**src/rtl/imem_arbiter.sv**
```systemverilog
// Instruction-memory port arbiter: shares one memory port between the CPU fetch stage
// and the program loader, with loader starvation protection and a loader lock mode.
module imem_arbiter #(
    parameter int DW         = 32,
    parameter int AW         = 32,
    parameter int STARVE_MAX = 4
) (
    input  logic          clk,
    input  logic          reset,
    input  logic          cpu_req,
    input  logic [AW-1:0] cpu_ia,
    output logic          cpu_ready,
    output logic          cpu_valid,
    output logic [DW-1:0] cpu_id,
    output logic          cpu_stall,
    input  logic          ldr_req,
    input  logic          ldr_we,
    input  logic          ldr_hold,
    input  logic [AW-1:0] ldr_addr,
    input  logic [DW-1:0] ldr_wdata,
    output logic          ldr_ready,
    output logic          ldr_valid,
    output logic [DW-1:0] ldr_rdata,
    output logic [AW-1:0] mem_ia,
    output logic          mem_we,
    output logic [DW-1:0] mem_wd,
    input  logic [DW-1:0] mem_id
);

    localparam int SW = $clog2(STARVE_MAX + 1);
    localparam logic [SW-1:0] STARVE_TOP = SW'(STARVE_MAX);

    localparam logic [0:0] ST_ARB  = 1'b0;
    localparam logic [0:0] ST_LOCK = 1'b1;

    logic [0:0]    state_q, state_d;
    logic [SW-1:0] starve_q, starve_d;
    logic          cpu_valid_q, cpu_valid_d;
    logic          ldr_valid_q, ldr_valid_d;
    logic [DW-1:0] cpu_id_q, cpu_id_d;
    logic [DW-1:0] ldr_rdata_q, ldr_rdata_d;
    logic          cpu_gnt_s, ldr_gnt_s;

    // The memory never sees the supervisor bit.
    function automatic logic [AW-1:0] strip_sup(input logic [AW-1:0] addr);
        strip_sup = {1'b0, addr[AW-2:0]};
    endfunction

    // Grant decision: CPU has priority in ARB unless the loader has waited too long.
    always_comb begin
        cpu_gnt_s = 1'b0;
        ldr_gnt_s = 1'b0;
        case (state_q)
            ST_ARB: begin
                if (ldr_req && (!cpu_req || (starve_q == STARVE_TOP))) begin
                    ldr_gnt_s = 1'b1;
                end else begin
                    cpu_gnt_s = cpu_req;
                end
            end
            ST_LOCK: begin
                ldr_gnt_s = ldr_req;
            end
            default: begin
                cpu_gnt_s = 1'b0;
                ldr_gnt_s = 1'b0;
            end
        endcase
    end

    // Next-state for lock FSM; the cycle that drops hold still belongs to the loader.
    always_comb begin
        state_d = ST_ARB;
        case (state_q)
            ST_ARB: begin
                if (ldr_gnt_s && ldr_hold) begin
                    state_d = ST_LOCK;
                end else begin
                    state_d = ST_ARB;
                end
            end
            ST_LOCK: begin
                if (ldr_hold) begin
                    state_d = ST_LOCK;
                end else begin
                    state_d = ST_ARB;
                end
            end
            default: state_d = ST_ARB;
        endcase
    end

    // Starvation counter and registered response next-state.
    always_comb begin
        starve_d    = {SW{1'b0}};
        cpu_valid_d = cpu_gnt_s;
        ldr_valid_d = ldr_gnt_s;
        cpu_id_d    = cpu_id_q;
        ldr_rdata_d = ldr_rdata_q;
        if (ldr_req && !ldr_gnt_s) begin
            if (starve_q == STARVE_TOP) begin
                starve_d = starve_q;
            end else begin
                starve_d = starve_q + SW'(1);
            end
        end else begin
            starve_d = {SW{1'b0}};
        end
        if (cpu_gnt_s) begin
            cpu_id_d = mem_id;
        end else begin
            cpu_id_d = cpu_id_q;
        end
        // mem_id is read before the edge that commits a loader write, so rdata is pre-write.
        if (ldr_gnt_s) begin
            ldr_rdata_d = mem_id;
        end else begin
            ldr_rdata_d = ldr_rdata_q;
        end
    end

    // State and response registers with synchronous reset.
    always_ff @(posedge clk) begin
        if (reset) begin
            state_q     <= ST_ARB;
            starve_q    <= {SW{1'b0}};
            cpu_valid_q <= 1'b0;
            ldr_valid_q <= 1'b0;
            cpu_id_q    <= {DW{1'b0}};
            ldr_rdata_q <= {DW{1'b0}};
        end else begin
            state_q     <= state_d;
            starve_q    <= starve_d;
            cpu_valid_q <= cpu_valid_d;
            ldr_valid_q <= ldr_valid_d;
            cpu_id_q    <= cpu_id_d;
            ldr_rdata_q <= ldr_rdata_d;
        end
    end

    assign cpu_ready = cpu_gnt_s;
    assign ldr_ready = ldr_gnt_s;
    assign cpu_stall = cpu_req & ~cpu_gnt_s;
    assign mem_ia    = ldr_gnt_s ? strip_sup(ldr_addr) : strip_sup(cpu_ia);
    assign mem_we    = ldr_gnt_s & ldr_we;
    assign mem_wd    = ldr_wdata;
    assign cpu_valid = cpu_valid_q;
    assign ldr_valid = ldr_valid_q;
    assign cpu_id    = cpu_id_q;
    assign ldr_rdata = ldr_rdata_q;

endmodule

```
**config.mk**
```make
export PLATFORM = ihp-sg13g2
export DESIGN_NAME = imem_arbiter
export DESIGN_NICKNAME = d
export VERILOG_FILES = /design/src/rtl/imem_arbiter.sv
export SDC_FILE = /design/constraint.sdc
export NUM_CORES = 1
export LEC_CHECK = 0
export BUFFER_PORTS_ARGS = -buffer_cell sg13g2_buf_1
export CAP_MARGIN = 20
export CORE_MARGIN = 20
export CORE_UTILIZATION = 46
export CTS_BUF_LIST = sg13g2_buf_4 sg13g2_buf_8
export CTS_CLUSTER_SIZE = 6
export DETAILED_ROUTE_END_ITERATION = 16
export PLACE_DENSITY = 0.9
export SYNTH_ARGS = -nofsm -noshare
export SYNTH_HDL_FRONTEND = slang
export SYNTH_SLANG_ARGS = --single-unit
```
**constraint.sdc**
```tcl
create_clock -name clk -period 1.2 [get_ports clk]
set_clock_uncertainty 0.05 [all_clocks]
set_input_delay 0 -clock clk [delete_from_list [all_inputs] [get_ports clk]]
set_output_delay 0 -clock clk [all_outputs]
set_load 0.1 [all_outputs]
```
==> metrics.yaml, run 1 <==
status: "finished with violations"
violations: "fanout limit, setup timing"
min_path_type: "in -> reg"
p_leak_nw: 316
pin_count: 268
coreArea_um2: 14200
hold_depth: 3
period_share_pct: 115
switchingPower_mw: 2.01
cts_tree: "done"
die-area_um2: 26200
path_cells: "nand2b_1, a22oi_1, buf_2, buf_8, buf_16, mux2_2, buf_16"
antenna_cells: 0
worstPathArrival_ps: 1330
drt-total-wl_um: 22800
hold_end: "ldr_rdata[30]$_SDFFE_PP0P_"
ys_seq_area_share_pct: 50.3
tapCellCount: 0
initial_core_util_pct: 47.9
worst_setup_path_start_kind: "flop"
worst-r2r-setup-slack_ps: -10
setup_slack_ps: -182
grt_antenna_before_repair: 0
finalHoldViolations: 0
comb_power_share_pct: 28.1
fill_cells: 527
clock_latency_ps: 330
synth-seq-cells: 70
max_stage_delay_ps: 220
final_nets: 832
synth_top_cell_area_share_pct: 50.3
cp-end-kind: "output port"
ir_drop_mv: 9.63
layout_commonest_cell: "buf_1"
cap_violations: 0
first_pass_iters: 4
min-delay-start: "reset"
required_ps: 1150
hpwlAfterDp_um: 15000
rsz0062_at_grt: "true"
wl_per_cell_um: 32.3
slew_headroom_pct: 81.4
slowest_stage: "mux2_2"
grt_remaining_overflow: 0
p_per_area_nw_per_um2: 637
yosysUniqueCellTypes: 21
clk_pin_slew_ps: 30
grt_use_total_pct: 11.3
die_w_um: 162
crit_fanout: 7
grt_max_degree: 17
yosysWarningCount: 1
intPower_mw: 5.02
grt_pass1_vias: 3686
drive_gt1_share_pct: 12.2
synthToLayoutAreaGrowth_pct: 62.0
finalMaxSlewViolations: 0
most-common-layout-cells: "buf_1 (192), nor2b_1 (102), mux2_1 (94)"
io_buffers: 200
synth_cells: 343
p_seq_share_pct: 47.7
via_per_inst: 5.17
power.clock.fraction_pct: 24.3
clkSinkCount: 70
vias: 3649
critical_path_class: "reg -> out"
reg2reg_depth: 8
netlist_area_um2: 6820
fmax_mhz: 724
avgSynthCellArea_um2: 19.9
die-height_um: 162
grt_pass1_wl_um: 31800
power_mw: 7.04
cpMostUsedCell: "buf_16"
worst_slew_pin_slew_ps: 465
p_sw_share_pct: 28.6
setup_viol: 34
reg2reg_to: "ldr_rdata[28]$_SDFFE_PP0P_"
post-route-min-period_ps: 1380
htree_levels: 4
yosys.area.top_type: "dfrbpq_1"
drc: 0
placementRows: 31
hold_ws_ps: 50.8
drv_fanout: 1
cts_made_buffers: 17
ant_nets: 0
gp_congestion: 0.626
clockRootBuffer: "buf_4"
r2r_start: "state_q$_SDFF_PP0_"
drt_iter0_markers: 190
synthTopCellsByArea: "dfrbpq_1 (50%), mux2_1 (26%), nor2b_1 (14%), buf_1 (4.5%), buf_8 (2.8%)"
cts_buffer_depth: 2
## cell families after synthesis
kind of cell           Yosys count  share of synthesized area [%]
AO/OA/AOI/OAI                    5                          0.771
XOR/XNOR                         1                          0.213
buffers and inverters           56                           8.01
flip-flops                      70                           50.3
multiplexers                    96                           25.5
other                            2                          0.213
AND/OR/NAND/NOR                113                           15.0
## cell type report
type	count	area, um^2	share of cell area, %
tie	71	515	4.66
clock buffer	17	392	3.55
inverter	2	10.9	0.0985
multi-input combinational	215	2840	25.7
sequential	70	3430	31.1
timing repair buffer	321	3810	34.5
clock inverter	10	54.4	0.492
## power groups by stage
| stage | Combinational, mW | Clock (mW) | Sequential [mW] |
|---|---|---|---|
| after floorplan | 0.915 | 0 | 3.80 |
| after global placement | 1.54 | 0 | 3.37 |
| after detailed placement | 1.56 | 0 | 3.38 |
| after CTS | 1.94 | 1.73 | 3.35 |
| after global routing | 2.04 | 1.83 | 3.36 |
| final | 1.98 | 1.71 | 3.35 |
## stage by stage
stage | instance area, um^2 | setup TNS [ps] | setup WS (ps) | cells | util, %
2_1_floorplan | 7330 | 0 | 99.8 | 412 | -
3_3_place_gp | 9220 | 0 | 79.3 | 600 | 64.8
3_5_place_dp | 9220 | 0 | 33.2 | 600 | 64.8
4_1_cts | 11000 | -5010 | -181 | 706 | 77.4
5_1_grt | 11100 | -7950 | -273 | 706 | 77.7
6_report | 11100 | -4770 | -182 | 706 | 77.7
## worst max-delay path by stage
stage                                         from                          to  depth (start not counted)
final                           state_q$_SDFF_PP0_                  mem_ia[29]                          7
after global routing            state_q$_SDFF_PP0_                  mem_ia[29]                          7
after CTS                       state_q$_SDFF_PP0_                  mem_ia[29]                          7
after detailed placement        state_q$_SDFF_PP0_  ldr_rdata[16]$_SDFFE_PP0P_                          5
after global placement          state_q$_SDFF_PP0_  ldr_rdata[18]$_SDFFE_PP0P_                          5
after floorplan           starve_q[2]$_SDFFE_PP0N_                   mem_ia[0]                          5
## flip-flops by register name (all words and copies together) (netlist names)
register and cells:
starve_q 3, ldr_rdata 32, state_q 1, cpu_valid 1
cpu_id 32, ldr_valid 1
## what timing repair did
item	in CTS	in global routing
pin swaps	1	1
hold buffers	68	0
setup buffers	11	1
resized for setup	19	10
endpoints found under the setup margin	33	44
hold endpoints to repair	101	0
## synth_stat cells
library cell  instances
mux2_1               96
nor2b_2               2
dfrbpq_1             70
tiehi                 1
tielo                 1
o21ai_1               2
nor2b_1             102
a22oi_1               1
and2_1                1
buf_1                42
nor2_1                3
nand2_1               2
buf_2                 3
a21oi_1               1
a21oi_2               1
nor3_1                1
inv_1                 2
buf_4                 1
buf_8                 8
xnor2_1               1
nand2b_1              2
## worst max-delay path: cells and delay by family, from the launching register on
family                 cells  cell delay [ps]
AO/OA/AOI/OAI              1               90
buffers and inverters      4              400
flip-flops                 1              180
multiplexers               1              220
AND/OR/NAND/NOR            1              100
## metal layers
| metal | routed length (um) | track usage (%) |
|---|---|---|
| Metal2 | 12400 | 31.4 |
| Metal5 | 15 | 0 |
| Metal4 | 1250 | 0.349 |
| Metal3 | 9080 | 15.6 |
(Power assumes the default switching activity.)
==> run 2, diff against run 1 <==
--- a/config.mk
+++ b/config.mk
@@ -12,6 +12,7 @@
 export CTS_BUF_LIST = sg13g2_buf_4 sg13g2_buf_8
 export CTS_CLUSTER_SIZE = 6
 export DETAILED_ROUTE_END_ITERATION = 16
+export GPL_TIMING_DRIVEN = 0
 export PLACE_DENSITY = 0.9
 export SYNTH_ARGS = -nofsm -noshare
 export SYNTH_HDL_FRONTEND = slang
==> metrics.yaml, run 2 (synthesis gave the netlist of run 1 again) <==
status: "finished with violations"  # unchanged
violations: "fanout limit, setup timing"  # unchanged
rsz0062_at_grt: "true"  # unchanged
htree_levels: 4  # unchanged
drv_fanout: 1  # unchanged
grt_use_total_pct: 11.8  # was 11.3%
drive_gt1_share_pct: 12.4  # was 12.2%
reg2reg_to: "ldr_rdata[14]$_SDFFE_PP0P_"  # was ldr_rdata[28]$_SDFFE_PP0P_
cap_violations: 0  # unchanged
placementRows: 31  # unchanged
first_pass_iters: 4  # unchanged
final_cells: 758  # was 706
min_path_type: "in -> reg"  # unchanged
grt_max_degree: 17  # unchanged
wl_per_cell_um: 36.3  # was 32.3 um
grt_pass1_vias: 3833  # was 3,686
max_stage_delay_ps: 200  # was 220 ps
design_area_um2: 11600  # was 11,100 um^2
die-height_um: 162  # unchanged
clock_latency_ps: 330  # about the same
cp-end-kind: "output port"  # unchanged
cts_tree: "done"  # unchanged
ir_drop_mv: 16.2  # was 9.63 mV
power_mw: 7.20  # was 7.04 mW
clk_pin_slew_ps: 30  # about the same
post-route-min-period_ps: 1470  # was 1380 ps
path_cells: "nand2b_1, a22oi_1, buf_8, buf_16, buf_16, mux2_1, buf_8"  # was nand2b_1, a22oi_1, buf_2, buf_8, buf_16, mux2_2, buf_16
p_leak_nw: 295  # was 316 nW
crit_fanout: 8  # was 7
most-common-layout-cells: "buf_1 (271), nor2b_1 (102), mux2_1 (93)"  # was buf_1 (192), nor2b_1 (102), mux2_1 (94)
clockRootBuffer: "buf_4"  # unchanged
io_buffers: 231  # was 200
gp_congestion: 0.650  # was 0.626
setup_viol: 33  # was 34
dp.cells: 662  # was 600
die_w_um: 162  # unchanged
critical_path_class: "reg -> out"  # unchanged
grt_remaining_overflow: 0  # unchanged
worst_slew_pin_slew_ps: 465  # about the same
regArea_um2: 3440  # was 3430 um^2
finalHoldViolations: 0  # unchanged
grt_pass1_wl_um: 33100  # was 31,800 um
p_per_area_nw_per_um2: 623  # was 637 nW/um^2
fill_cells: 483  # was 527
worst-r2r-setup-slack_ps: 20  # was -10 ps
pin_count: 268  # unchanged
die-area_um2: 26200  # unchanged
dpl_cell_area_um2: 9140  # was 9220 um^2
slew_headroom_pct: 81.4  # about the same
hold_ws_ps: 149  # was 50.8 ps
drc: 0  # unchanged
cts_made_buffers: 17  # unchanged
via_per_inst: 5.51  # was 5.17
clkSinkCount: 70  # unchanged
coreArea_um2: 14200  # unchanged
grt_antenna_before_repair: 0  # unchanged
drt_iter0_markers: 316  # was 190
slowest_stage: "mux2_1"  # was mux2_2
final_nets: 884  # was 832
period_share_pct: 123  # was 115%
reg2reg_depth: 7  # was 8
initial_core_util_pct: 47.9  # unchanged
finalCoreUtilization_pct: 81.2  # was 77.7%
ant_nets: 0  # unchanged
synthToLayoutAreaGrowth_pct: 69.3  # was 62.0%
multi_input_area_um2: 2840  # about the same
layout_commonest_cell: "buf_1"  # unchanged
crit_start: "state_q$_SDFF_PP0_"  # unchanged
hpwlAfterDp_um: 16700  # was 15,000 um
tapCellCount: 0  # unchanged
worstPathArrival_ps: 1420  # was 1330 ps
cts_buffer_depth: 2  # unchanged
r2r_start: "state_q$_SDFF_PP0_"  # unchanged
fmax_mhz: 678  # was 724 MHz
drt-total-wl_um: 27500  # was 22,800 um
worst_setup_path_start_kind: "flop"  # unchanged
required_ps: 1150  # about the same
antenna_cells: 0  # unchanged
finalMaxSlewViolations: 0  # unchanged
vias: 4179  # was 3,649
setup_slack_ps: -274  # was -182 ps
crit_path_end: "mem_ia[29]"  # unchanged
## run 2: cell types whose count changed in the layout (fill, tap and decap cells not counted)
cell           previous run  this run
dlygate4sd3_1            68        37
buf_1                   192       271
mux2_1                   94        93
buf_16                    4        13
buf_2                    14         5
inv_4                     0         1
mux2_2                    2         3
buf_8                    57        61
dfrbpq_1                 68        66
dfrbpq_2                  2         4
inv_1                    12        11
## run 2: cell type report
cell class / instances / share of cell area, %
buffer: 53 / 5.26
inverter: 2 / 0.141
clock inverter: 10 / 0.471
clock buffer: 17 / 3.39
timing repair buffer: 320 / 31.9
multi-input combinational: 215 / 24.6
sequential: 70 / 29.7
tie: 71 / 4.46
## run 2: routing by layer
metal	GRT usage, %	routed length (um)	vias up
Metal1	-	-	1904
Metal5	0	52	-
Metal4	0.419	2110	2
Metal2	32.1	14500	2045
Metal3	16.7	10900	228
## run 2: power by group
part	switching [mW]	internal, mW
clock network	0.703	1.03
registers	0.0483	3.31
logic	1.36	0.740
## run 2: per-stage QoR
step | setup TNS (ps) | setup slack [ps]
after floorplan | 0 | 99.8
after detailed placement | -26320 | -631
after global routing | -10880 | -368
final | -7710 | -274
after CTS | -6850 | -255
after global placement | -1560 | -73.7
## run 2: worst max-delay path, delay by kind of cell, from the launching register on
family	cells	cell delay, ps
and+or+nand+nor	1	90
DFF	1	190
muxes	1	200
AOI/OAI and AO/OA	1	160
buffers and inverters	4	450
## run 2: timing repair
action	in CTS	in global routing
cloned	0	0
setup buffers	14	18
hold buffers	37	0
hold endpoints to repair	69	0
resized for setup	139	36
pin swaps	2	2
endpoints found under the setup margin	86	59
## run 2: worst min-delay path by stage
stage / startpoint / end / cells past startpoint
after floorplan: ldr_req / state_q$_SDFF_PP0_ / 2
after global placement: ldr_hold / state_q$_SDFF_PP0_ / 4
after detailed placement: ldr_hold / state_q$_SDFF_PP0_ / 4
after CTS: cpu_req / cpu_valid$_SDFF_PP0_ / 6
after global routing: reset / cpu_id[12]$_SDFFE_PP0P_ / 5
final: reset / cpu_id[12]$_SDFFE_PP0P_ / 5
==> run 3, diff against run 2 <==
--- a/config.mk
+++ b/config.mk
@@ -8,12 +8,11 @@
 export BUFFER_PORTS_ARGS = -buffer_cell sg13g2_buf_1
 export CAP_MARGIN = 20
 export CORE_MARGIN = 20
-export CORE_UTILIZATION = 46
+export CORE_UTILIZATION = 35
 export CTS_BUF_LIST = sg13g2_buf_4 sg13g2_buf_8
 export CTS_CLUSTER_SIZE = 6
 export DETAILED_ROUTE_END_ITERATION = 16
-export GPL_TIMING_DRIVEN = 0
-export PLACE_DENSITY = 0.9
+export PLACE_DENSITY = 0.72
 export SYNTH_ARGS = -nofsm -noshare
 export SYNTH_HDL_FRONTEND = slang
 export SYNTH_SLANG_ARGS = --single-unit
==> metrics.yaml, run 3 (synthesis gave the netlist of run 1 again) <==
reg2reg_depth: 8  # was 7
coreArea_um2: 18900  # was 14,200 um^2
worstPathArrival_ps: 1260  # was 1420 ps
r2r_start: "state_q$_SDFF_PP0_"  # unchanged
cp-end-kind: "output port"  # unchanged
drt_iter0_markers: 126  # was 316
violations: "fanout limit, setup timing"  # unchanged
hpwlAfterDp_um: 13900  # was 16,700 um
synthToLayoutAreaGrowth_pct: 66.0  # was 69.3%
drv_fanout: 1  # unchanged
slew_headroom_pct: 81.9  # was 81.4%
grt_antenna_before_repair: 0  # unchanged
pin_count: 268  # unchanged
worst-r2r-setup-slack_ps: 40  # was 20 ps
io_buffers: 200  # was 231
design_area_um2: 11300  # was 11,600 um^2
die_w_um: 180  # was 162 um
vias: 3331  # was 4,179
grt_pass1_vias: 3546  # was 3,833
via_per_inst: 4.66  # was 5.51
p_sw_share_pct: 27.7  # was 29.4%
cts_tree: "done"  # unchanged
dr_wl_metal4_um: 292  # was 2110 um
antenna_cells: 0  # unchanged
final_nets: 841  # was 884
ant_nets: 0  # unchanged
grt_pass1_wl_um: 28800  # was 33,100 um
first_pass_iters: 4  # unchanged
crit_fanout: 8  # unchanged
drc: 0  # unchanged
finalMaxSlewViolations: 0  # unchanged
setup_slack_ps: -111  # was -274 ps
required_ps: 1150  # about the same
min_path_type: "in -> reg"  # unchanged
rsz0062_at_grt: "true"  # unchanged
status: "finished with violations"  # unchanged
reg2reg_to: "ldr_rdata[29]$_SDFFE_PP0P_"  # was ldr_rdata[14]$_SDFFE_PP0P_
critical_path_class: "reg -> out"  # unchanged
grt_remaining_overflow: 0  # unchanged
p_seq_share_pct: 47.6  # was 46.7%
ir_drop_mv: 5.14  # was 16.2 mV
drive_gt1_share_pct: 12.6  # was 12.4%
wl_metal3_um: 8480  # was 10,900 um
htree_levels: 4  # unchanged
placementRows: 36  # was 31
hold_depth: 3  # was 5
setup_tns_ps: -3170  # was -7710 ps
switchingPower_mw: 1.95  # was 2.11 mW
clockRootBuffer: "buf_8"  # was buf_4
place_ws_ps: -24.7  # was -631 ps
gp_congestion: 0.517  # was 0.650
hold_end: "ldr_rdata[2]$_SDFFE_PP0P_"  # was cpu_id[12]$_SDFFE_PP0P_
worst_slew_pin_slew_ps: 454  # was 465 ps
drt-total-wl_um: 20400  # was 27,500 um
power.clock.fraction_pct: 24.1  # about the same
die-area_um2: 32300  # was 26,200 um^2
fmax_mhz: 763  # was 678 MHz
cts_buffer_depth: 2  # unchanged
finalHoldViolations: 0  # unchanged
post-route-min-period_ps: 1310  # was 1470 ps
p_per_area_nw_per_um2: 622  # was 623 nW/um^2
clk_pin_slew_ps: 30  # about the same
setup_viol: 33  # unchanged
wl_per_cell_um: 28.6  # was 36.3 um
intPower_mw: 5.09  # was 5.08 mW
initial_core_util_pct: 36.0  # was 47.9%
wl_metal2_um: 11700  # was 14,500 um
most-common-layout-cells: "buf_1 (197), nor2b_1 (102), mux2_1 (96)"  # was buf_1 (271), nor2b_1 (102), mux2_1 (93)
dpl_cell_area_um2: 9210  # was 9140 um^2
p_leak_nw: 589  # was 295 nW
min-delay-start: "mem_id[2]"  # was reset
period_share_pct: 109  # was 123%
cts_made_buffers: 17  # unchanged
clkSinkCount: 70  # unchanged
clock_latency_ps: 220  # was 330 ps
grt_use_total_pct: 8.34  # was 11.8%
comb_power_share_pct: 28.3  # was 29.2%
cap_violations: 0  # unchanged
die-height_um: 180  # was 162 um
worst_setup_path_start_kind: "flop"  # unchanged
layout_commonest_cell: "buf_1"  # unchanged
tapCellCount: 0  # unchanged
grt_max_degree: 17  # unchanged
## run 3: changes by cell type in the layout (fill, tap and decap cells not counted), moves of 3 or more
cell | previous run | this run
buf_2 | 5 | 9
buf_16 | 13 | 7
buf_1 | 271 | 197
buf_8 | 61 | 64
mux2_2 | 3 | 0
dlygate4sd3_1 | 37 | 67
mux2_1 | 93 | 96
## run 3: per-layer routing
layer / part of all wire (%) / global-route usage (%) / vias up
Metal5: 0 / 0 / -
Metal4: 1.4 / 0 / 0
Metal3: 42 / 11.8 / 50
Metal2: 57 / 22.8 / 1459
Metal1: - / - / 1822
## run 3: cell type report
cell class                      count  area [um^2]
Timing Repair Buffer              330         4080
Tie cell                           71          515
Sequential cell                    70         3430
Fill cell                         930         7620
Clock inverter                     10         54.4
Inverter                            2         10.9
Multi-Input combinational cell    215         2840
Clock buffer                       17          401
## run 3: how the worst max path moves through the flow
stage	from	end	slack (ps)
CTS	state_q$_SDFF_PP0_	mem_ia[5]	-80
global placement	state_q$_SDFF_PP0_	ldr_rdata[13]$_SDFFE_PP0P_	20
detailed placement	state_q$_SDFF_PP0_	ldr_rdata[31]$_SDFFE_PP0P_	-20
global route	state_q$_SDFF_PP0_	mem_ia[22]	-210
floorplan	starve_q[2]$_SDFFE_PP0N_	mem_ia[0]	100
finish	state_q$_SDFF_PP0_	mem_ia[22]	-110
## run 3: metrics by stage
| step | hold WS (ps) | cells | power [mW] | utilization (%) |
|---|---|---|---|---|
| finish | 18.9 | 715 | 7.05 | 59.8 |
| global route | 14.5 | 715 | 7.29 | 59.8 |
| CTS | 9.26 | 706 | 7.05 | 58.6 |
| detailed placement | -49.6 | 598 | 4.94 | 48.6 |
| global placement | -49.6 | 598 | 4.92 | 48.6 |
| floorplan | 77.4 | 412 | 4.72 | - |
## run 3: what timing repair did
item                                    in CTS  in global routing
endpoints found under the setup margin      50                 79
setup buffers                               14                 14
endpoints found under the hold margin       94                  0
resized for setup                           25                 23
hold buffers                                67                  0
pin swaps                                    2                  3
## run 3: power groups by stage
stage | logic (mW) | registers [mW] | clock network (mW)
after detailed placement | 1.56 | 3.38 | 0
after global placement | 1.54 | 3.38 | 0
after CTS | 1.94 | 3.35 | 1.75
final | 1.99 | 3.36 | 1.70
after floorplan | 0.915 | 3.80 | 0
after global routing | 2.07 | 3.36 | 1.86
## run 3: worst max-delay path, cell delays in order, from the launching register on
cell	delay, ps
dfrbpq_2	180
nand2b_1	110
a22oi_1	120
buf_4	150
buf_16	90
buf_16	70
mux2_1	180
buf_8	120
